Note: the PDK is modified. The flow below ran on ASAP7 with modified .lib files, in which the cells' delays, pin capacitances and power were randomly rescaled. The results are therefore not those of the original ASAP7. The other PDK files (.lef, .gds, wire RC) are unchanged.

--- src/rtl/id_ex_stage_if.sv ---
// ID/EX boundary bundle: decoder outputs and control toward the stage, EX register contents back.
interface id_ex_stage_if #(
  parameter int DATA_W = 32,
  parameter int CNT_W  = 16
);
  logic              hold;
  logic              flush;
  logic              id_regDst, id_jump, id_branch, id_memRead;
  logic              id_memToReg, id_regWrite, id_ALUSrc, id_memWrite;
  logic [2:0]        id_ALUop;
  logic [4:0]        id_rs, id_rt, id_rd;
  logic [DATA_W-1:0] id_rdata1, id_rdata2, id_imm, id_pc4;

  logic              stall;
  logic              ex_valid;
  logic              ex_jump, ex_branch, ex_memRead, ex_memToReg;
  logic              ex_regWrite, ex_ALUSrc, ex_memWrite;
  logic [2:0]        ex_ALUop;
  logic [4:0]        ex_rs, ex_rt, ex_dst;
  logic [DATA_W-1:0] ex_rdata1, ex_rdata2, ex_imm, ex_pc4;
  logic [CNT_W-1:0]  bubble_cnt;

  modport master (
    output hold, flush,
    output id_regDst, id_jump, id_branch, id_memRead,
    output id_memToReg, id_regWrite, id_ALUSrc, id_memWrite,
    output id_ALUop, id_rs, id_rt, id_rd,
    output id_rdata1, id_rdata2, id_imm, id_pc4,
    input  stall, ex_valid,
    input  ex_jump, ex_branch, ex_memRead, ex_memToReg,
    input  ex_regWrite, ex_ALUSrc, ex_memWrite,
    input  ex_ALUop, ex_rs, ex_rt, ex_dst,
    input  ex_rdata1, ex_rdata2, ex_imm, ex_pc4,
    input  bubble_cnt
  );

  modport slave (
    input  hold, flush,
    input  id_regDst, id_jump, id_branch, id_memRead,
    input  id_memToReg, id_regWrite, id_ALUSrc, id_memWrite,
    input  id_ALUop, id_rs, id_rt, id_rd,
    input  id_rdata1, id_rdata2, id_imm, id_pc4,
    output stall, ex_valid,
    output ex_jump, ex_branch, ex_memRead, ex_memToReg,
    output ex_regWrite, ex_ALUSrc, ex_memWrite,
    output ex_ALUop, ex_rs, ex_rt, ex_dst,
    output ex_rdata1, ex_rdata2, ex_imm, ex_pc4,
    output bubble_cnt
  );
endinterface

--- src/rtl/id_ex_stage.sv ---
// ID/EX pipeline register with load-use hazard detection, bubble insertion and a saturating bubble counter.
module id_ex_stage #(
  parameter int DATA_W = 32,
  parameter int CNT_W  = 16
) (
  input  logic          clk,
  input  logic          rst_n,
  id_ex_stage_if.slave  bus
);

  // Unknown control bits collapse to 0 so EX never sees X control.
  function automatic logic ctl_bit(input logic b);
    return (b === 1'b1);
  endfunction

  function automatic logic [2:0] ctl_op(input logic [2:0] v);
    logic [2:0] r;
    for (int i = 0; i < 3; i++) r[i] = ctl_bit(v[i]);
    return r;
  endfunction

  function automatic logic [CNT_W-1:0] sat_inc(input logic [CNT_W-1:0] c);
    return (&c) ? c : c + {{(CNT_W-1){1'b0}}, 1'b1};
  endfunction

  logic       hazard;
  logic [4:0] dst;

  assign hazard = bus.ex_valid & bus.ex_memRead & (bus.ex_rt != 5'd0) &
                  ((bus.ex_rt == bus.id_rs) | (bus.ex_rt == bus.id_rt));
  assign bus.stall = hazard & ~bus.flush & ~bus.hold;
  assign dst = ctl_bit(bus.id_regDst) ? bus.id_rd : bus.id_rt;

  // ID -> EX register boundary
  always_ff @(posedge clk or negedge rst_n) begin
    if (!rst_n) begin
      bus.ex_valid    <= 1'b0;
      bus.ex_jump     <= 1'b0;
      bus.ex_branch   <= 1'b0;
      bus.ex_memRead  <= 1'b0;
      bus.ex_memToReg <= 1'b0;
      bus.ex_regWrite <= 1'b0;
      bus.ex_ALUSrc   <= 1'b0;
      bus.ex_memWrite <= 1'b0;
      bus.ex_ALUop    <= 3'd0;
      bus.ex_rs       <= 5'd0;
      bus.ex_rt       <= 5'd0;
      bus.ex_dst      <= 5'd0;
      bus.ex_rdata1   <= '0;
      bus.ex_rdata2   <= '0;
      bus.ex_imm      <= '0;
      bus.ex_pc4      <= '0;
      bus.bubble_cnt  <= '0;
    end else if (bus.hold) begin
      // Memory wait freezes the whole stage, including the counter.
    end else if (bus.flush || hazard) begin
      bus.ex_valid    <= 1'b0;
      bus.ex_jump     <= 1'b0;
      bus.ex_branch   <= 1'b0;
      bus.ex_memRead  <= 1'b0;
      bus.ex_memToReg <= 1'b0;
      bus.ex_regWrite <= 1'b0;
      bus.ex_ALUSrc   <= 1'b0;
      bus.ex_memWrite <= 1'b0;
      bus.ex_ALUop    <= 3'd0;
      if (!bus.flush) bus.bubble_cnt <= sat_inc(bus.bubble_cnt);
    end else begin
      bus.ex_valid    <= 1'b1;
      bus.ex_jump     <= ctl_bit(bus.id_jump);
      bus.ex_branch   <= ctl_bit(bus.id_branch);
      bus.ex_memRead  <= ctl_bit(bus.id_memRead);
      bus.ex_memToReg <= ctl_bit(bus.id_memToReg);
      bus.ex_regWrite <= ctl_bit(bus.id_regWrite);
      bus.ex_ALUSrc   <= ctl_bit(bus.id_ALUSrc);
      bus.ex_memWrite <= ctl_bit(bus.id_memWrite);
      bus.ex_ALUop    <= ctl_op(bus.id_ALUop);
      bus.ex_rs       <= bus.id_rs;
      bus.ex_rt       <= bus.id_rt;
      bus.ex_dst      <= dst;
      bus.ex_rdata1   <= bus.id_rdata1;
      bus.ex_rdata2   <= bus.id_rdata2;
      bus.ex_imm      <= bus.id_imm;
      bus.ex_pc4      <= bus.id_pc4;
    end
  end

endmodule

--- src/flat_wrapper.sv ---
// flat-port wrapper written by rule: the top's interface ports become plain ports
module id_ex_stage_flat 
#(
  parameter int DATA_W = 32,
  parameter int CNT_W  = 16
)
  (clk, rst_n, bus_hold, bus_flush, bus_id_regDst, bus_id_jump, bus_id_branch, bus_id_memRead, bus_id_memToReg, bus_id_regWrite, bus_id_ALUSrc, bus_id_memWrite, bus_id_ALUop, bus_id_rs, bus_id_rt, bus_id_rd, bus_id_rdata1, bus_id_rdata2, bus_id_imm, bus_id_pc4, bus_stall, bus_ex_valid, bus_ex_jump, bus_ex_branch, bus_ex_memRead, bus_ex_memToReg, bus_ex_regWrite, bus_ex_ALUSrc, bus_ex_memWrite, bus_ex_ALUop, bus_ex_rs, bus_ex_rt, bus_ex_dst, bus_ex_rdata1, bus_ex_rdata2, bus_ex_imm, bus_ex_pc4, bus_bubble_cnt);
  id_ex_stage_if #(.DATA_W(DATA_W), .CNT_W(CNT_W)) bus_i ();
  input  logic clk;
  input  logic rst_n;
  input wire logic [$bits(bus_i.hold)-1:0] bus_hold;
  input wire logic [$bits(bus_i.flush)-1:0] bus_flush;
  input wire logic [$bits(bus_i.id_regDst)-1:0] bus_id_regDst;
  input wire logic [$bits(bus_i.id_jump)-1:0] bus_id_jump;
  input wire logic [$bits(bus_i.id_branch)-1:0] bus_id_branch;
  input wire logic [$bits(bus_i.id_memRead)-1:0] bus_id_memRead;
  input wire logic [$bits(bus_i.id_memToReg)-1:0] bus_id_memToReg;
  input wire logic [$bits(bus_i.id_regWrite)-1:0] bus_id_regWrite;
  input wire logic [$bits(bus_i.id_ALUSrc)-1:0] bus_id_ALUSrc;
  input wire logic [$bits(bus_i.id_memWrite)-1:0] bus_id_memWrite;
  input wire logic [$bits(bus_i.id_ALUop)-1:0] bus_id_ALUop;
  input wire logic [$bits(bus_i.id_rs)-1:0] bus_id_rs;
  input wire logic [$bits(bus_i.id_rt)-1:0] bus_id_rt;
  input wire logic [$bits(bus_i.id_rd)-1:0] bus_id_rd;
  input wire logic [$bits(bus_i.id_rdata1)-1:0] bus_id_rdata1;
  input wire logic [$bits(bus_i.id_rdata2)-1:0] bus_id_rdata2;
  input wire logic [$bits(bus_i.id_imm)-1:0] bus_id_imm;
  input wire logic [$bits(bus_i.id_pc4)-1:0] bus_id_pc4;
  output wire logic [$bits(bus_i.stall)-1:0] bus_stall;
  output wire logic [$bits(bus_i.ex_valid)-1:0] bus_ex_valid;
  output wire logic [$bits(bus_i.ex_jump)-1:0] bus_ex_jump;
  output wire logic [$bits(bus_i.ex_branch)-1:0] bus_ex_branch;
  output wire logic [$bits(bus_i.ex_memRead)-1:0] bus_ex_memRead;
  output wire logic [$bits(bus_i.ex_memToReg)-1:0] bus_ex_memToReg;
  output wire logic [$bits(bus_i.ex_regWrite)-1:0] bus_ex_regWrite;
  output wire logic [$bits(bus_i.ex_ALUSrc)-1:0] bus_ex_ALUSrc;
  output wire logic [$bits(bus_i.ex_memWrite)-1:0] bus_ex_memWrite;
  output wire logic [$bits(bus_i.ex_ALUop)-1:0] bus_ex_ALUop;
  output wire logic [$bits(bus_i.ex_rs)-1:0] bus_ex_rs;
  output wire logic [$bits(bus_i.ex_rt)-1:0] bus_ex_rt;
  output wire logic [$bits(bus_i.ex_dst)-1:0] bus_ex_dst;
  output wire logic [$bits(bus_i.ex_rdata1)-1:0] bus_ex_rdata1;
  output wire logic [$bits(bus_i.ex_rdata2)-1:0] bus_ex_rdata2;
  output wire logic [$bits(bus_i.ex_imm)-1:0] bus_ex_imm;
  output wire logic [$bits(bus_i.ex_pc4)-1:0] bus_ex_pc4;
  output wire logic [$bits(bus_i.bubble_cnt)-1:0] bus_bubble_cnt;
  assign bus_i.hold = bus_hold;
  assign bus_i.flush = bus_flush;
  assign bus_i.id_regDst = bus_id_regDst;
  assign bus_i.id_jump = bus_id_jump;
  assign bus_i.id_branch = bus_id_branch;
  assign bus_i.id_memRead = bus_id_memRead;
  assign bus_i.id_memToReg = bus_id_memToReg;
  assign bus_i.id_regWrite = bus_id_regWrite;
  assign bus_i.id_ALUSrc = bus_id_ALUSrc;
  assign bus_i.id_memWrite = bus_id_memWrite;
  assign bus_i.id_ALUop = bus_id_ALUop;
  assign bus_i.id_rs = bus_id_rs;
  assign bus_i.id_rt = bus_id_rt;
  assign bus_i.id_rd = bus_id_rd;
  assign bus_i.id_rdata1 = bus_id_rdata1;
  assign bus_i.id_rdata2 = bus_id_rdata2;
  assign bus_i.id_imm = bus_id_imm;
  assign bus_i.id_pc4 = bus_id_pc4;
  assign bus_stall = bus_i.stall;
  assign bus_ex_valid = bus_i.ex_valid;
  assign bus_ex_jump = bus_i.ex_jump;
  assign bus_ex_branch = bus_i.ex_branch;
  assign bus_ex_memRead = bus_i.ex_memRead;
  assign bus_ex_memToReg = bus_i.ex_memToReg;
  assign bus_ex_regWrite = bus_i.ex_regWrite;
  assign bus_ex_ALUSrc = bus_i.ex_ALUSrc;
  assign bus_ex_memWrite = bus_i.ex_memWrite;
  assign bus_ex_ALUop = bus_i.ex_ALUop;
  assign bus_ex_rs = bus_i.ex_rs;
  assign bus_ex_rt = bus_i.ex_rt;
  assign bus_ex_dst = bus_i.ex_dst;
  assign bus_ex_rdata1 = bus_i.ex_rdata1;
  assign bus_ex_rdata2 = bus_i.ex_rdata2;
  assign bus_ex_imm = bus_i.ex_imm;
  assign bus_ex_pc4 = bus_i.ex_pc4;
  assign bus_bubble_cnt = bus_i.bubble_cnt;
  id_ex_stage #(.DATA_W(DATA_W), .CNT_W(CNT_W)) u_core (.clk(clk), .rst_n(rst_n), .bus(bus_i));
endmodule
--- config.mk ---
export PLATFORM = asap7
export DESIGN_NAME = id_ex_stage_flat
export DESIGN_NICKNAME = d
export VERILOG_FILES = /design/src/rtl/id_ex_stage_if.sv /design/src/rtl/id_ex_stage.sv /design/src/flat_wrapper.sv
export SDC_FILE = /design/constraint.sdc
export NUM_CORES = 1
export LEC_CHECK = 0
export BUFFER_PORTS_ARGS = -buffer_cell BUFx2_ASAP7_75t_R
export CELL_PAD_IN_SITES_DETAIL_PLACEMENT = 1
export CELL_PAD_IN_SITES_GLOBAL_PLACEMENT = 2
export CORE_MARGIN = 2
export CORE_UTILIZATION = 33
export CORNER = TC
export CTS_CLUSTER_DIAMETER = 40
export DETAILED_ROUTE_END_ITERATION = 8
export PLACE_DENSITY = 0.81
export SYNTH_ARGS = -nofsm -noshare
export SYNTH_HDL_FRONTEND = slang
export SYNTH_SLANG_ARGS = --single-unit
export TC_NLDM_LIB_FILES = /design/modified/asap7sc7p5t_AO_RVT_TT_nldm_211120.lib /design/modified/asap7sc7p5t_INVBUF_RVT_TT_nldm_220122.lib /design/modified/asap7sc7p5t_OA_RVT_TT_nldm_211120.lib /design/modified/asap7sc7p5t_SIMPLE_RVT_TT_nldm_211120.lib /design/modified/asap7sc7p5t_SEQ_RVT_TT_nldm_220123.lib
export TNS_END_PERCENT = 20
--- constraint.sdc ---
# times in ps, capacitances in fF
create_clock -name clk -period 490 [get_ports clk]
set_clock_uncertainty 20 [all_clocks]
set_input_delay 24.5 -clock clk [delete_from_list [all_inputs] [get_ports clk]]
set_output_delay 24.5 -clock clk [all_outputs]
set_load 3 [all_outputs]
--- asap7_excerpts/config.mk ---
# Excerpt of asap7/config.mk
# A value set with ?= is a default, which the design's own settings replace.
export DONT_USE_CELLS          = *x1p*_ASAP7* *xp*_ASAP7*
export DONT_USE_CELLS          += SDF* ICG*
export MIN_ROUTING_LAYER       ?= M2
export MIN_CLK_ROUTING_LAYER   ?= M4
export MAX_ROUTING_LAYER       ?= M7
--- asap7_excerpts/tech.lef ---
# Excerpt of asap7/lef/asap7_tech_1x_201209.lef
LAYER M1
  TYPE ROUTING ;
  DIRECTION VERTICAL ;
  PITCH 0.036 ;
  WIDTH 0.018 ;
END M1
LAYER M2
  TYPE ROUTING ;
  DIRECTION HORIZONTAL ;
  WIDTH 0.018 ;
  PITCH 0.045 0.036 ;
END M2
LAYER M3
  TYPE ROUTING ;
  DIRECTION VERTICAL ;
  PITCH 0.036 ;
  WIDTH 0.018 ;
END M3
LAYER M4
  TYPE ROUTING ;
  DIRECTION HORIZONTAL ;
  PITCH 0.048 ;
  WIDTH 0.024 ;
END M4
LAYER M5
  TYPE ROUTING ;
  DIRECTION VERTICAL ;
  PITCH 0.048 ;
  WIDTH 0.024 ;
END M5
LAYER M6
  TYPE ROUTING ;
  DIRECTION HORIZONTAL ;
  PITCH 0.064 ;
  WIDTH 0.032 ;
END M6
LAYER M7
  TYPE ROUTING ;
  DIRECTION VERTICAL ;
  PITCH 0.064 ;
  WIDTH 0.032 ;
  TYPE ROUTING ;
  DIRECTION VERTICAL ;
END M7
# Excerpt of asap7/lef/asap7sc7p5t_28_R_1x_220121a.lef
SITE asap7sc7p5t
  CLASS CORE ;
  SIZE 0.054 BY 0.270 ;
END asap7sc7p5t
--- asap7_excerpts/setRC.tcl ---
# Excerpt of asap7/setRC.tcl
# kohm/um and fF/um, for estimates until the routed wires are extracted.
set_layer_rc -layer M2 -resistance 4.62311E-02 -capacitance 1.84542E-01
set_layer_rc -layer M3 -resistance 3.63251E-02 -capacitance 1.53955E-01
set_layer_rc -layer M4 -resistance 2.03083E-02 -capacitance 1.89434E-01
set_layer_rc -layer M5 -resistance 1.93005E-02 -capacitance 1.71593E-01
set_layer_rc -layer M6 -resistance 1.18619E-02 -capacitance 1.76146E-01
set_layer_rc -layer M7 -resistance 1.25311E-02 -capacitance 1.47030E-01
set_wire_rc -signal -resistance 3.23151E-02 -capacitance 1.73323E-01
set_wire_rc -clock -resistance 5.13971E-02 -capacitance 1.44549E-01
--- asap7_excerpts/modified/cells.lib ---
/* modified .lib (not the original values) */
/* An excerpt, not the whole library; the values are the modified ones that the flow read. It holds,
   for a selection of cell families, the type with the most total area after synthesis (run 1). Some
   cells of the worst setup path after layout (run 1) are included. Delay tables are given for some
   arcs of that path, cut to the rows and columns near its slews and loads. Of an arc's conditions,
   only those that set its delay on the path are kept. Further tables are examples, with their first
   few index points only. Units and nominal conditions, the same in each file, are given once. Other
   cells, attributes and tables are omitted. */
/* /design/modified/asap7sc7p5t_AO_RVT_TT_nldm_211120.lib (modified) */
library (asap7sc7p5t_AO_RVT_TT_nldm_211120) {
  delay_model : table_lookup;
  capacitive_load_unit (1,ff);
  leakage_power_unit : "1pW";
  time_unit : "1ps";
  voltage_unit : "1V";
  input_threshold_pct_fall : 50;
  input_threshold_pct_rise : 50;
  nom_voltage : 0.7;
  output_threshold_pct_fall : 50;
  output_threshold_pct_rise : 50;
  slew_lower_threshold_pct_fall : 10;
  slew_lower_threshold_pct_rise : 10;
  slew_upper_threshold_pct_fall : 90;
  slew_upper_threshold_pct_rise : 90;
  lu_table_template (delay_template_7x7_x1) {
    variable_1 : input_net_transition;
    variable_2 : total_output_net_capacitance;
  }
  cell (AO32x1_ASAP7_75t_R) {
    area : 0.11664;
    leakage_power () {
      value : 60.6635;
    }
    pin (Y) {
      direction : output;
      function : "(A1 * A2 * A3) + (B1 * B2)";
    }
    pin (A1) {
      direction : input;
      capacitance : 0.547615;
    }
    pin (A2) {
      direction : input;
      capacitance : 0.45439;
    }
    pin (A3) {
      direction : input;
      capacitance : 0.507206;
    }
    pin (B1) {
      direction : input;
      capacitance : 0.482926;
    }
    pin (B2) {
      direction : input;
      capacitance : 0.437235;
    }
  }
  cell (AOI21x1_ASAP7_75t_R) {
    area : 0.11664;
    pin (Y) {
      direction : output;
      function : "(!A1 * !B) + (!A2 * !B)";
      timing () {
        related_pin : "B";
        timing_sense : negative_unate;
        timing_type : combinational;
        when : "(A1 * !A2)";
        cell_rise (delay_template_7x7_x1) {
          index_1 ("40, 80");
          index_2 ("1.44, 2.88");
          values ( \
            "29.8141, 38.5112", \
            "38.8911, 50.608" \
          );
        }
      }
    }
    pin (A1) {
      direction : input;
      capacitance : 1.21265;
    }
    pin (A2) {
      direction : input;
      capacitance : 1.04999;
    }
    pin (B) {
      direction : input;
      capacitance : 1.23646;
    }
  }
}
/* /design/modified/asap7sc7p5t_INVBUF_RVT_TT_nldm_220122.lib (modified) */
library (asap7sc7p5t_INVBUF_RVT_TT_nldm_211120) {
  lu_table_template (delay_template_7x7_x1) {
    variable_1 : input_net_transition;
    variable_2 : total_output_net_capacitance;
  }
  cell (BUFx12f_ASAP7_75t_R) {
    area : 0.26244;
    leakage_power () {
      value : 826.73;
    }
    pin (Y) {
      direction : output;
      function : "A";
    }
    pin (A) {
      direction : input;
      capacitance : 2.10859;
    }
  }
  cell (BUFx6f_ASAP7_75t_R) {
    area : 0.1458;
    pin (Y) {
      direction : output;
      function : "A";
      timing () {
        related_pin : "A";
        timing_sense : positive_unate;
        timing_type : combinational;
        cell_rise (delay_template_7x7_x1) {
          index_1 ("10, 20");
          index_2 ("2.88, 5.76");
          values ( \
            "21.0175, 24.1106", \
            "25.2486, 28.3292" \
          );
        }
      }
    }
    pin (A) {
      direction : input;
      capacitance : 1.08258;
    }
  }
  cell (INVx1_ASAP7_75t_R) {
    area : 0.04374;
    leakage_power () {
      value : 43.485;
    }
    pin (Y) {
      direction : output;
      function : "!A";
      timing () {
        related_pin : "A";
        timing_sense : negative_unate;
        timing_type : combinational;
        cell_rise (delay_template_7x7_x1) {
          index_1 ("5, 10, 20");
          index_2 ("0.72, 1.44");
          values ( \
            "7.66694, 10.9238", \
            "9.65629, 12.8936", \
            "12.8685, 16.9481" \
          );
        }
      }
    }
    pin (A) {
      direction : input;
      capacitance : 0.650924;
    }
  }
}
/* /design/modified/asap7sc7p5t_OA_RVT_TT_nldm_211120.lib (modified) */
library (asap7sc7p5t_OA_RVT_TT_nldm_211120) {
  lu_table_template (delay_template_7x7_x1) {
    variable_1 : input_net_transition;
    variable_2 : total_output_net_capacitance;
  }
  power_lut_template (power_template_7x7_x1) {
    variable_1 : input_transition_time;
    variable_2 : total_output_net_capacitance;
  }
  cell (OA21x2_ASAP7_75t_R) {
    area : 0.10206;
    leakage_power () {
      value : 115.584;
    }
    pin (Y) {
      direction : output;
      function : "(A1 * B) + (A2 * B)";
      timing () {
        related_pin : "A1";
        timing_sense : positive_unate;
        timing_type : combinational;
        cell_rise (delay_template_7x7_x1) {
          index_1 ("5, 10, 20");
          index_2 ("1.44, 2.88, 5.76");
          values ( \
            "31.973, 37.5633, 47.2661", \
            "34.2784, 39.8649, 49.5556", \
            "39.2963, 44.7979, 54.5057" \
          );
        }
      }
      internal_power () {
        related_pin : "B";
        when : "(!A1 * A2)";
        rise_power (power_template_7x7_x1) {
          index_1 ("5, 10, 20");
          index_2 ("1.44, 2.88");
          values ( \
            "0.187079, 0.196119", \
            "0.183091, 0.191859", \
            "0.178583, 0.182643" \
          );
        }
      }
    }
    pin (A1) {
      direction : input;
      capacitance : 0.665621;
    }
    pin (A2) {
      direction : input;
      capacitance : 0.701869;
    }
    pin (B) {
      direction : input;
      capacitance : 0.687185;
    }
  }
}
/* /design/modified/asap7sc7p5t_SIMPLE_RVT_TT_nldm_211120.lib (modified) */
library (asap7sc7p5t_SIMPLE_RVT_TT_nldm_211120) {
  lu_table_template (delay_template_7x7_x1) {
    variable_1 : input_net_transition;
    variable_2 : total_output_net_capacitance;
  }
  power_lut_template (power_template_7x7_x1) {
    variable_1 : input_transition_time;
    variable_2 : total_output_net_capacitance;
  }
  cell (AND2x2_ASAP7_75t_R) {
    area : 0.08748;
    leakage_power () {
      value : 152.782;
    }
    pin (Y) {
      direction : output;
      function : "(A * B)";
    }
    pin (A) {
      direction : input;
      capacitance : 0.512326;
    }
    pin (B) {
      direction : input;
      capacitance : 0.557901;
    }
  }
  cell (AND2x4_ASAP7_75t_R) {
    area : 0.1458;
    pin (Y) {
      direction : output;
      function : "(A * B)";
      timing () {
        related_pin : "B";
        timing_sense : positive_unate;
        timing_type : combinational;
        cell_rise (delay_template_7x7_x1) {
          index_1 ("5, 10, 20");
          index_2 ("2.88, 5.76");
          values ( \
            "32.3088, 38.524", \
            "34.9095, 41.1032", \
            "40.4424, 46.6204" \
          );
        }
      }
    }
    pin (A) {
      direction : input;
      capacitance : 1.08419;
    }
    pin (B) {
      direction : input;
      capacitance : 1.0456;
    }
  }
  cell (NAND2x1_ASAP7_75t_R) {
    area : 0.08748;
    leakage_power () {
      value : 58.3907;
    }
    pin (Y) {
      direction : output;
      function : "(!A) + (!B)";
      timing () {
        related_pin : "A";
        timing_sense : negative_unate;
        timing_type : combinational;
        cell_rise (delay_template_7x7_x1) {
          index_1 ("5, 10");
          index_2 ("0.72, 1.44, 2.88");
          values ( \
            "15.4619, 19.8785, 28.493", \
            "18.0178, 22.5795, 31.1651" \
          );
        }
      }
    }
    pin (A) {
      direction : input;
      capacitance : 0.990183;
    }
    pin (B) {
      direction : input;
      capacitance : 0.990331;
    }
  }
  cell (NOR2x1_ASAP7_75t_R) {
    area : 0.08748;
    leakage_power () {
      value : 66.4709;
    }
    pin (Y) {
      direction : output;
      function : "(!A * !B)";
      timing () {
        related_pin : "A";
        timing_sense : negative_unate;
        timing_type : combinational;
        cell_rise (delay_template_7x7_x1) {
          index_1 ("5, 10, 20");
          index_2 ("0.72, 1.44");
          values ( \
            "14.8139, 19.2921", \
            "17.2138, 21.7274", \
            "21.0243, 26.0467" \
          );
        }
      }
    }
    pin (A) {
      direction : input;
      capacitance : 1.23167;
    }
    pin (B) {
      direction : input;
      capacitance : 1.25113;
    }
  }
  cell (OR3x1_ASAP7_75t_R) {
    area : 0.08748;
    leakage_power () {
      value : 82.9807;
    }
    pin (Y) {
      direction : output;
      function : "(A) + (B) + (C)";
      timing () {
        related_pin : "B";
        timing_sense : positive_unate;
        timing_type : combinational;
        cell_fall (delay_template_7x7_x1) {
          index_1 ("10, 20, 40");
          index_2 ("2.88, 5.76");
          values ( \
            "54.0935, 68.7094", \
            "57.4924, 72.1106", \
            "63.9856, 78.6514" \
          );
        }
      }
      internal_power () {
        related_pin : "C";
        rise_power (power_template_7x7_x1) {
          index_1 ("5, 10");
          index_2 ("0.72, 1.44, 2.88");
          values ( \
            "0.128476, 0.133851, 0.138489", \
            "0.123739, 0.129014, 0.134494" \
          );
        }
      }
    }
    pin (A) {
      direction : input;
      capacitance : 0.763047;
    }
    pin (B) {
      direction : input;
      capacitance : 0.71345;
    }
    pin (C) {
      direction : input;
      capacitance : 0.713819;
    }
  }
  cell (TIEHIx1_ASAP7_75t_R) {
    area : 0.04374;
    leakage_power () {
      value : 0.508563;
    }
    pin (H) {
      direction : output;
      function : "1";
    }
  }
  cell (XNOR2x2_ASAP7_75t_R) {
    area : 0.16038;
    leakage_power () {
      value : 125.365;
    }
    pin (Y) {
      direction : output;
      function : "(A * B) + (!A * !B)";
      timing () {
        related_pin : "A";
        timing_sense : positive_unate;
        timing_type : combinational;
        when : "B";
        cell_rise (delay_template_7x7_x1) {
          index_1 ("5, 10, 20");
          index_2 ("1.44, 2.88");
          values ( \
            "35.0802, 41.0005", \
            "36.9299, 42.8494", \
            "40.5313, 46.4312" \
          );
        }
      }
    }
    pin (A) {
      direction : input;
      capacitance : 1.08937;
    }
    pin (B) {
      direction : input;
      capacitance : 1.05319;
    }
  }
}
/* /design/modified/asap7sc7p5t_SEQ_RVT_TT_nldm_220123.lib (modified) */
library (asap7sc7p5t_SEQ_RVT_TT_nldm_220123) {
  lu_table_template (delay_template_7x7) {
    variable_1 : input_net_transition;
    variable_2 : total_output_net_capacitance;
  }
  power_lut_template (passive_power_template_7x1) {
    variable_1 : input_transition_time;
  }
  cell (DFFASRHQNx1_ASAP7_75t_R) {
    area : 0.37908;
    leakage_power () {
      value : 167.362;
    }
    pin (QN) {
      direction : output;
      function : "IQN";
      timing () {
        related_pin : "CLK";
        timing_sense : non_unate;
        timing_type : rising_edge;
        cell_fall (delay_template_7x7) {
          index_1 ("10, 20, 40, 80");
          index_2 ("2.88, 5.76");
          values ( \
            "73.7716, 88.1407", \
            "77.3676, 91.7393", \
            "83.4321, 97.8081", \
            "92.2283, 106.608" \
          );
        }
      }
    }
    pin (CLK) {
      direction : input;
      capacitance : 0.532334;
      internal_power () {
        when : "(!D * !RESETN * !SETN * !QN)";
        rise_power (passive_power_template_7x1) {
          index_1 ("5, 10");
          values ( \
            "0.445913, 0.44106" \
          );
        }
      }
    }
    pin (D) {
      direction : input;
      capacitance : 0.645931;
    }
    pin (RESETN) {
      direction : input;
      capacitance : 0.850758;
    }
    pin (SETN) {
      direction : input;
      capacitance : 1.24137;
    }
    ff (IQN,IQNN) {
      clear : "!SETN";
      clocked_on : "CLK";
      next_state : "!D";
      preset : "!RESETN";
    }
  }
}
Results with the modified .lib:
Yosys cells after proc, flatten, opt, wreduce, memory -nomap -nowiden:

Cells that the tools add are included.

* bitwise gates (word level): 10
* add/sub/neg operators: 1
* mux-type cells: 10
* eq/ne operators: 13
* reduce and logical (&&, ||, !) cells: 5

Operators with widths (count)
* adder 16 x 1 -> 16 bit (second input constant): 1
* AND reduction 16 bit: 1
* case equality test 1 bit (second input constant): 11
* equality test 5 bit: 2
* two-way mux 1 bit: 8
* AND 1 bit: 5
* two-way mux 5 bit: 1
* nonzero test 5 bit: 1
* NOT 1 bit: 4
* AND reduction 4 bit: 1
* two-way mux 3 bit: 1
* AND reduction 2 bit: 1
* logical OR 1 bit: 1
* OR 1 bit: 1

* logic and storage cells: 56
* output and inout port bits: 171
* input bits: 158
* bits in registers: 170

Depth between registers and ports, before layout:

Gate-level depths: netlist (run 1).

* depth after elaboration: 6
* gate-level depth with buffers: 7
* mapped depth without buffers: 5

Worst setup path after synthesis (run 1):

No wires, ideal clock.

* path kind: flip-flop to flip-flop
* start: register u_core.bus.ex_rt[2] (netlist name)
* end: register u_core.bus.ex_rt[4] (netlist name)
* buffers on the path: 2
* required time: 444.6 ps
* period minus slack after synthesis: 443.8 ps
* slack: 46.2 ps
* library setup time: 25.4 ps
* cell stages (with the launch flop): 8
* arrival: 398.3 ps
* cells stage by stage: DFFASRHQNx1 -> XNOR2x2 -> OR5x1 -> AOI21x1 -> BUFx3 -> BUFx2 -> OR3x1 -> OA21x2

* cells in the longest elaborated chain, start to end: 6

RTL lines
* equality test 5 bit / nonzero test 5 bit (equally long branches): RTL line id_ex_stage.sv:30, id_ex_stage.sv:29
* OR 1 bit / AND 1 bit (equally long branches): RTL line id_ex_stage.sv:30, id_ex_stage.sv:29
* AND 1 bit (*): RTL line id_ex_stage.sv:29 `assign hazard = bus.ex_valid & bus.ex_memRead & (bus.ex_rt != 5'd0) &`
* logical OR 1 bit (*): RTL line id_ex_stage.sv:56 `end else if (bus.flush || hazard) begin`
* NOT 1 bit (no line) (*)
* AND reduction 2 bit (no line) (*)

Every way passes the cells marked *; elsewhere a longest branch is shown, timed or not.
A chain may end at the register's enable or synchronous reset.

Worst setup path after layout (run 1):

* start: register u_core.bus.ex_rt[3] (netlist name)
* end: output bus_stall

* cells in the longest elaborated chain, start to end: 5

RTL lines
* equality test 5 bit / nonzero test 5 bit (equally long branches): RTL line id_ex_stage.sv:30, id_ex_stage.sv:29
* OR 1 bit / AND 1 bit (equally long branches): RTL line id_ex_stage.sv:30, id_ex_stage.sv:29
* AND 1 bit (*): RTL line id_ex_stage.sv:29
* AND 1 bit (*) (2 in a row): RTL line id_ex_stage.sv:31 `assign bus.stall = hazard & ~bus.flush & ~bus.hold;`
* end, declared: RTL line flat_wrapper.sv:29 `output wire logic [$bits(bus_i.stall)-1:0] bus_stall;`

Marks and branches as above.

The excerpt's cells in the synthesized netlist (run 1):

Instances and area
* DFFASRHQNx1: count 170, area 64.444 um^2
* OA21x2: count 138, area 14.084 um^2
* OR3x1: count 155, area 13.559 um^2
* INVx1: count 175, area 7.654 um^2
* XNOR2x2: count 19, area 3.047 um^2
* BUFx12f: count 11, area 2.887 um^2
* AO32x1: count 10, area 1.166 um^2
* NAND2x1: count 6, area 0.525 um^2
* BUFx6f: count 2, area 0.292 um^2
* AND2x2: count 2, area 0.175 um^2
* NOR2x1: count 2, area 0.175 um^2
* AND2x4: count 1, area 0.146 um^2
* AOI21x1: count 1, area 0.117 um^2
* TIEHIx1: count 1, area 0.044 um^2
* types not in the excerpt (13): count 81, area 7.961 um^2
* total: count 774, area 116.276 um^2

Worst setup path after layout (run 1), arc by arc:

Extracted parasitics: loads include the wires, and delays are computed at the effective capacitance, not at the whole load.

* path kind: flip-flop to output port
* clock arrival at the launching flip-flop: 111.9 ps

Arc by arc
* DFFASRHQNx1: timing arc CLK to QN, edge in and out rise to fall, input wire delay 0.0 ps, input transition 22.9 ps, load 4.35 fF, cell delay 85.4 ps
* AND5x2: timing arc E to Y, edge in and out fall to fall, input wire delay 0.3 ps, input transition 53.2 ps, load 1.41 fF, cell delay 78.8 ps
* OR3x1: timing arc B to Y, edge in and out fall to fall, input wire delay 0.3 ps, input transition 19.3 ps, load 3.23 fF, cell delay 58.8 ps
* AOI21x1: timing arc B to Y, edge in and out fall to rise, input wire delay 0.6 ps, input transition 42.1 ps, load 1.92 fF, cell delay 33.2 ps
* BUFx10: timing arc A to Y, edge in and out rise to rise, input wire delay 0.2 ps, input transition 39.1 ps, load 3.38 fF, cell delay 37.8 ps
* AND2x4: timing arc B to Y, edge in and out rise to rise, input wire delay 0.8 ps, input transition 13.4 ps, load 1.52 fF, cell delay 33.8 ps
* BUFx6f: timing arc A to Y, edge in and out rise to rise, input wire delay 0.2 ps, input transition 16.8 ps, load 3.72 fF, cell delay 24.6 ps

* arrival: 467.3 ps
* required time: 445.5 ps
* slack: -21.8 ps

Results with the modified .lib:
==> results of run 1 <==
## timing repair
| item | 4_1_cts | 5_1_grt |
|---|---|---|
| setup endpoints to repair | 1 | 160 |
| pin swaps | 43 | 74 |
| hold buffers | 286 | 153 |
| endpoints found under the hold margin | 220 | 110 |
| gates cloned | 2 | 14 |
| setup buffers | 8 | 8 |
## per-layer routing
metal | GRT usage [%] | wire (um) | up-vias
M3 | 18.6 | 2390 | 931
M5 | 2.70 | 212 | 0
M6 | 0 | 0 | 0
M1 | - | - | 4232
M2 | 19.8 | 1600 | 6578
M7 | 0 | 0 | -
M4 | 5.32 | 650 | 188
## worst paths after layout
kind | start | endpoint | cells past startpoint
worst max-delay path | u_core.bus.ex_rt[3] | bus_stall | 6
worst min-delay path | bus_id_rdata1[21] | u_core.bus.ex_rdata1[21] | 5
worst max register to register | u_core.bus.ex_rt[3] | u_core.bus.ex_imm[20] | 10
worst min register to register | u_core.bus.ex_dst[1] | u_core.bus.ex_dst[1] | 1
max in group asynchronous | rst_n | u_core.bus.bubble_cnt[9] | 8
min in group asynchronous | rst_n | u_core.bus.bubble_cnt[5] | 7
## cell families (layout without fill, tap and decap cells)
logic type / count (synthesis) / after routing / share of synthesized area, %
buffers and inverters: 230 / 1036 / 12.0
AND/OR/NAND/NOR: 186 / 186 / 14.4
flip-flops: 170 / 170 / 55.4
AO/OA/AOI/OAI: 162 / 162 / 14.6
XOR/XNOR: 25 / 25 / 3.52
other: 1 / 170 / 0.0376
## worst min-delay path: stages
cell    delay [ps]
BUFx2           18
BUFx2           22
BUFx2           21
OR3x1           22
OA21x2          28
## state kept, by name (all words and copies together) (netlist names), 3 cells and up
register,count
u_core.bus.ex_rs,5
u_core.bus.ex_rt,5
u_core.bus.ex_pc4,32
u_core.bus.ex_dst,5
u_core.bus.ex_imm,32
u_core.bus.bubble_cnt,16
u_core.bus.ex_rdata2,32
u_core.bus.ex_rdata1,32
u_core.bus.ex_ALUop,3
## power by group through the flow
stage	Sequential [mW]	Combinational (mW)	Clock, mW
after CTS	0.692	0.404	0.520
after floorplan	0.707	0.212	0
final	0.694	0.447	0.515
after global placement	0.708	0.344	0
after global routing	0.696	0.463	0.532
after detailed placement	0.709	0.345	0
## cell usage after synthesis (all sizes together)
cell,number,area [um^2]
OA21,138,14.1
AOI21,1,0.117
DFFASRHQN,170,64.4
NAND2,6,0.525
OR2,4,0.350
OAI21,1,0.117
BUF,55,6.34
OR4,9,0.919
OR5,5,0.583
AND2,3,0.321
TIEHI,1,0.0437
NOR3,1,0.160
AO21,2,0.190
OR3,155,13.6
AO32,10,1.17
XNOR2,25,4.10
AND5,1,0.117
INV,175,7.65
NOR2,2,0.175
AOI22,5,0.729
OA211,5,0.583
## layout make-up
type                    instances  area (um^2)  share of cell area [%]
repair buffers                829         66.7                    34.4
flip-flops and latches        170         64.4                    33.2
multi-input cells             373         38.1                    19.6
inverters                     175         7.65                    3.95
tie cells                     170         7.44                    3.84
clock buffers                  28         5.32                    2.75
well taps                     136         3.97                    2.05
clock inverters                 4        0.321                   0.165
==> out/qor.yml, run 1 <==
status: "finished with violations"
violations: "setup timing"
vias_per_cell: 6.33
placed_cell_area_um2: 148
synth_area_per_cell_um2: 0.150
ios: 329
rsz0062_at_grt: "true"
final_cell_mix: "762 x BUFx2, 175 x INVx1, 170 x DFFASRHQNx1, 170 x TIEHIx1, 155 x OR3x1"
cts.htree.levels: 4
initial_core_util_pct: 33.9
nNetsFinal: 1894
final_max_slew_viol_count: 0
cp_slowest_cell: "DFFASRHQNx1"
fin_cells: 1885
layout_setup_ws_ps: -21.8
antenna_left: 0
n_fill_cell: 2631
grt-ovfl-total: 0
holdWs_ps: 5.37
critPathKind: "reg -> out"
crit_buf_inv: 2
drcViolationCount: 0
hpwl_um: 2770
fp.dieH_um: 22.8
core-area_um2: 343
layout_commonest_cell: "BUFx2"
peakVddDrop_v: 0.00371
grt_pass1_wl_um: 6030
p_clk_share_pct: 31.1
synth_cells: 774
setup-violations-final: 61
ys_seq_elements: 170
cts.sinks: 170
grt_usage_pct: 9.46
path_max_fanout: 4
end_kind: "primary output"
path_delay_family: "simple AND/OR/NAND/NOR gates"
worst_pin_slew_ps: 162
p_leak_nw: 139
synth_cell_types: 27
p_int_mw: 1.27
netlist_area_um2: 116
dpl_worst_slack_ps: 23.6
p_sw_mw: 0.383
vias: 11900
final_core_util_pct: 56.5
dieArea_um2: 518
insertion_delay_ps: 113
rrSetupSlack_ps: -15
start_kind: "register"
drt_first_pass_iters: 6
grt_max_degree: 63
area_growth_pct: 66.7
cts_max_path_buffers: 2
min_period_over_period_pct: 104
powerDensity_nw_per_um2: 8540
min_period_ps: 512
yosys_warnings: 1
finalPower_mw: 1.66
p_seq_share_pct: 41.9
clk_pin_slew_worst_paths_ps: 23
fp-row-count: 68
netSwitchingFraction_pct: 23.1
cap_viol_max_count: 0
die_w_um: 22.8
layout-drive-gt1-share_pct: 59.0
cts_tree: "done"
finalInstanceArea_um2: 194
port_buffers: 328
slew-limit-headroom_pct: 49.4
critical_path_arrival_ps: 467
routed_wl_um: 4850
antenna_cells: 0
grt_pass1_vias: 10100
place_inst: 1382
clockRootBuffer: "BUFx4"
hold_viol_final: 0
hp-class: "in -> reg"
fmax_ghz: 1.95
place.gp.congestion: 0.568
drt_iter0_drc: 258
ys_seq_area_share_pct: 55.4
finalSetupTns_ps: -480
cpPeakStageDelay_ps: 85
wl_per_cell_um: 2.57
worstPathCellList: "AND5x2 > OR3x1 > AOI21x1 > BUFx10 > AND2x4 > BUFx6f"
power_frac_comb_pct: 27.0
critPathRequiredTime_ps: 446
cts_inserted_buffers: 17
Power figures use the tool's default switching activity.
==> run 2: changes to the inputs <==
--- a/config.mk
+++ b/config.mk
@@ -5,7 +5,7 @@
 export SDC_FILE = /design/constraint.sdc
 export NUM_CORES = 1
 export LEC_CHECK = 0
-export BUFFER_PORTS_ARGS = -buffer_cell BUFx2_ASAP7_75t_R
+export BUFFER_PORTS_ARGS = -buffer_cell BUFx4_ASAP7_75t_R
 export CELL_PAD_IN_SITES_DETAIL_PLACEMENT = 1
 export CELL_PAD_IN_SITES_GLOBAL_PLACEMENT = 2
 export CORE_MARGIN = 2
@@ -14,6 +14,7 @@
 export CTS_CLUSTER_DIAMETER = 40
 export DETAILED_ROUTE_END_ITERATION = 8
 export PLACE_DENSITY = 0.81
+export SETUP_SLACK_MARGIN = 20.0
 export SYNTH_ARGS = -nofsm -noshare
 export SYNTH_HDL_FRONTEND = slang
 export SYNTH_SLANG_ARGS = --single-unit
Results with the modified .lib:
==> run 2 against run 1 <==
  * The flow still finishes with violations (setup timing)
  * Clock power down 4.5%
  * Non-clock buffer count down 99
  * First-iteration DRC count down 25%
  * Wire length down 7.3%
  * Via count down 5.7%
  * Utilization up 0.27 points
  * Cell count down 5.3%
  * Flip-flop and latch count unchanged
  * Worst setup slack better by 3.0 ps
  * Maximum frequency up 0.58%
  * Total power up 1.7%
  * Register-to-register slack worse by 4 ps
  * Largest cell class unchanged
==> out/qor.yml, run 2 (synthesis results as in run 1) <==
final_max_slew_viol_count: 0  # unchanged
initial_core_util_pct: 33.9  # unchanged
hp-class: "in -> async"
start_kind: "register"
grt_pass1_vias: 10200  # +0.32%
area_growth_pct: 67.5
area.sequential_um2: 64.4  # unchanged
regToRegEndpoint: "u_core.bus.ex_rdata1[14]"
grt-ovfl-total: 0  # unchanged
clockRootBuffer: "BUFx4"
reg2reg_from: "u_core.bus.ex_rt[3]"
powerDensity_nw_per_um2: 8650  # +1.2%
peakVddDrop_v: 0.00384  # +3.4%
placed_cell_area_um2: 158  # +6.7%
path_max_fanout: 20  # +16
fp-row-count: 68  # unchanged
min_period_over_period_pct: 104  # -0.61 points
final_cell_mix: "341 x BUFx2, 328 x BUFx4, 175 x INVx1"
fmax_ghz: 1.97  # +0.58%
antenna_left: 0  # unchanged
vias: 11300  # -5.7%
grt_usage_pct: 9.43  # -0.027 points
drt_first_pass_iters: 4  # -2
dieArea_um2: 518  # unchanged
clk_pin_slew_worst_paths_ps: 24  # about the same
crit_buf_inv: 4  # +2
drt_iter0_drc: 194  # -25%
holdWs_ps: 5.57  # +0.205 ps
vias_per_cell: 6.30  # -0.44%
critical_path_arrival_ps: 592  # +124 ps
cp.depth: 9  # +3
hold_viol_final: 0  # unchanged
finalSetupTns_ps: -819  # -339 ps
setup-violations-final: 103  # +69%
cts_inserted_buffers: 17  # unchanged
ios: 329  # unchanged
finalInstanceArea_um2: 195  # +0.47%
nNetsFinal: 1795  # -5.2%
layout_setup_ws_ps: -18.9  # +2.97 ps
violations: "setup timing"
multiInputGateArea_um2: 37.9  # -0.46%
critPathKind: "reg -> reg"
cpMostUsedCell: "BUFx3"
worstPathCellList: "XNOR2x2 > OR5x1 > BUFx3 > AO21x2 > AND2x6 > BUFx3 > BUFx6f > BUFx12f > OA21x2"
slew-limit-headroom_pct: 38.2  # -11 points
fp.dieH_um: 22.8  # unchanged
layout_commonest_cell: "BUFx2"
cts.htree.levels: 4  # unchanged
grt_pass1_wl_um: 6030  # about the same
hpwl_um: 2830  # +2.0%
min_period_ps: 509  # -2.97 ps
p_leak_nw: 142  # +2.7%
port_buffers: 328  # unchanged
wl_m4_um: 653  # +0.46%
critPathRequiredTime_ps: 573  # +127 ps
rrSetupSlack_ps: -19  # -4 ps
cts_tree: "done"
cts.sinks: 170  # unchanged
place.gp.congestion: 0.557  # -1.9%
wl_per_cell_um: 2.52  # -2.2%
rsz0062_at_grt: "true"
grt_max_degree: 44  # -30%
cap_viol_max_count: 0  # unchanged
wl_m2_um: 1510  # -5.7%
antenna_cells: 0  # unchanged
m3_length_um: 2110  # -12%
cpPeakStageDelay_ps: 80  # -6 ps
fin_cells: 1786  # -5.3%
die_w_um: 22.8  # unchanged
status: "finished with violations"
drcViolationCount: 0  # unchanged
insertion_delay_ps: 113  # about the same
worst_pin_slew_ps: 198  # +36.0 ps
routed_wl_um: 4500  # -7.3%
path_delay_family: "simple AND/OR/NAND/NOR gates"
end_kind: "register"
reg2reg_depth: 9  # -1
cp_slowest_cell: "DFFASRHQNx1"
layout-drive-gt1-share_pct: 56.5  # -2.5 points
cp-startpoint: "u_core.bus.ex_rt[3]"
place_inst: 1382  # unchanged
core-area_um2: 343  # unchanged
cts_max_path_buffers: 2  # unchanged
n_fill_cell: 2538  # -3.5%
-- run 2: metal layers --
| metal | track usage (%) | vias up | part of all wire [%] |
|---|---|---|---|
| M3 | 18.0 | 840 | 47 |
| M6 | 0 | 0 | 0 |
| M4 | 5.93 | 186 | 15 |
| M5 | 3.01 | 0 | 5.0 |
| M1 | - | 4036 | - |
| M7 | 0 | - | 0 |
| M2 | 19.6 | 6191 | 34 |
-- run 2: cell type report --
| cell class | instances | share of cell area [%] |
|---|---|---|
| clock inverters | 5 | 0.202 |
| inverters | 175 | 3.93 |
| repair buffers | 730 | 34.9 |
| clock buffers | 27 | 2.57 |
| flip-flops and latches | 170 | 33.1 |
| well taps | 136 | 2.04 |
| multi-input cells | 373 | 19.4 |
| tie cells | 170 | 3.82 |
-- run 2: stage by stage --
step / power (mW) / util [%] / worst slack, ps
after global placement: 1.12 / 46.2 / 23.2
after detailed placement: 1.12 / 46.2 / 21.4
final: 1.68 / 56.8 / -18.9
after global routing: 1.72 / 56.8 / -36.6
after CTS: 1.67 / 54.6 / -18.2
after floorplan: 0.919 / - / 46.2
-- run 2: worst min-delay path, cell delays in order --
cell	delay, ps
BUFx2	17
BUFx2	22
BUFx2	21
BUFx2	22
BUFx6f	19
BUFx8	37
-- run 2: worst max path at each step --
stage / endpoint / slack [ps]
finish: u_core.bus.ex_rdata1[14] / -19
global route: bus_stall / -37
CTS: bus_stall / -18
detailed placement: u_core.bus.bubble_cnt[13] / 21
global placement: u_core.bus.bubble_cnt[13] / 23
floorplan: u_core.bus.ex_rt[4] / 46
-- run 2: power breakdown --
group	internal, mW	switching, mW	total, mW
clock	0.325	0.167	0.492
combinational	0.311	0.189	0.500
sequential	0.673	0.0195	0.693
total	1.31	0.375	1.68
-- run 2: timing repair --
item,4_1_cts,5_1_grt
hold endpoints to repair,226,31
setup buffers,10,15
pin swaps,111,71
hold buffers,286,56
endpoints found under the setup margin,19,161
gates cloned,1,6
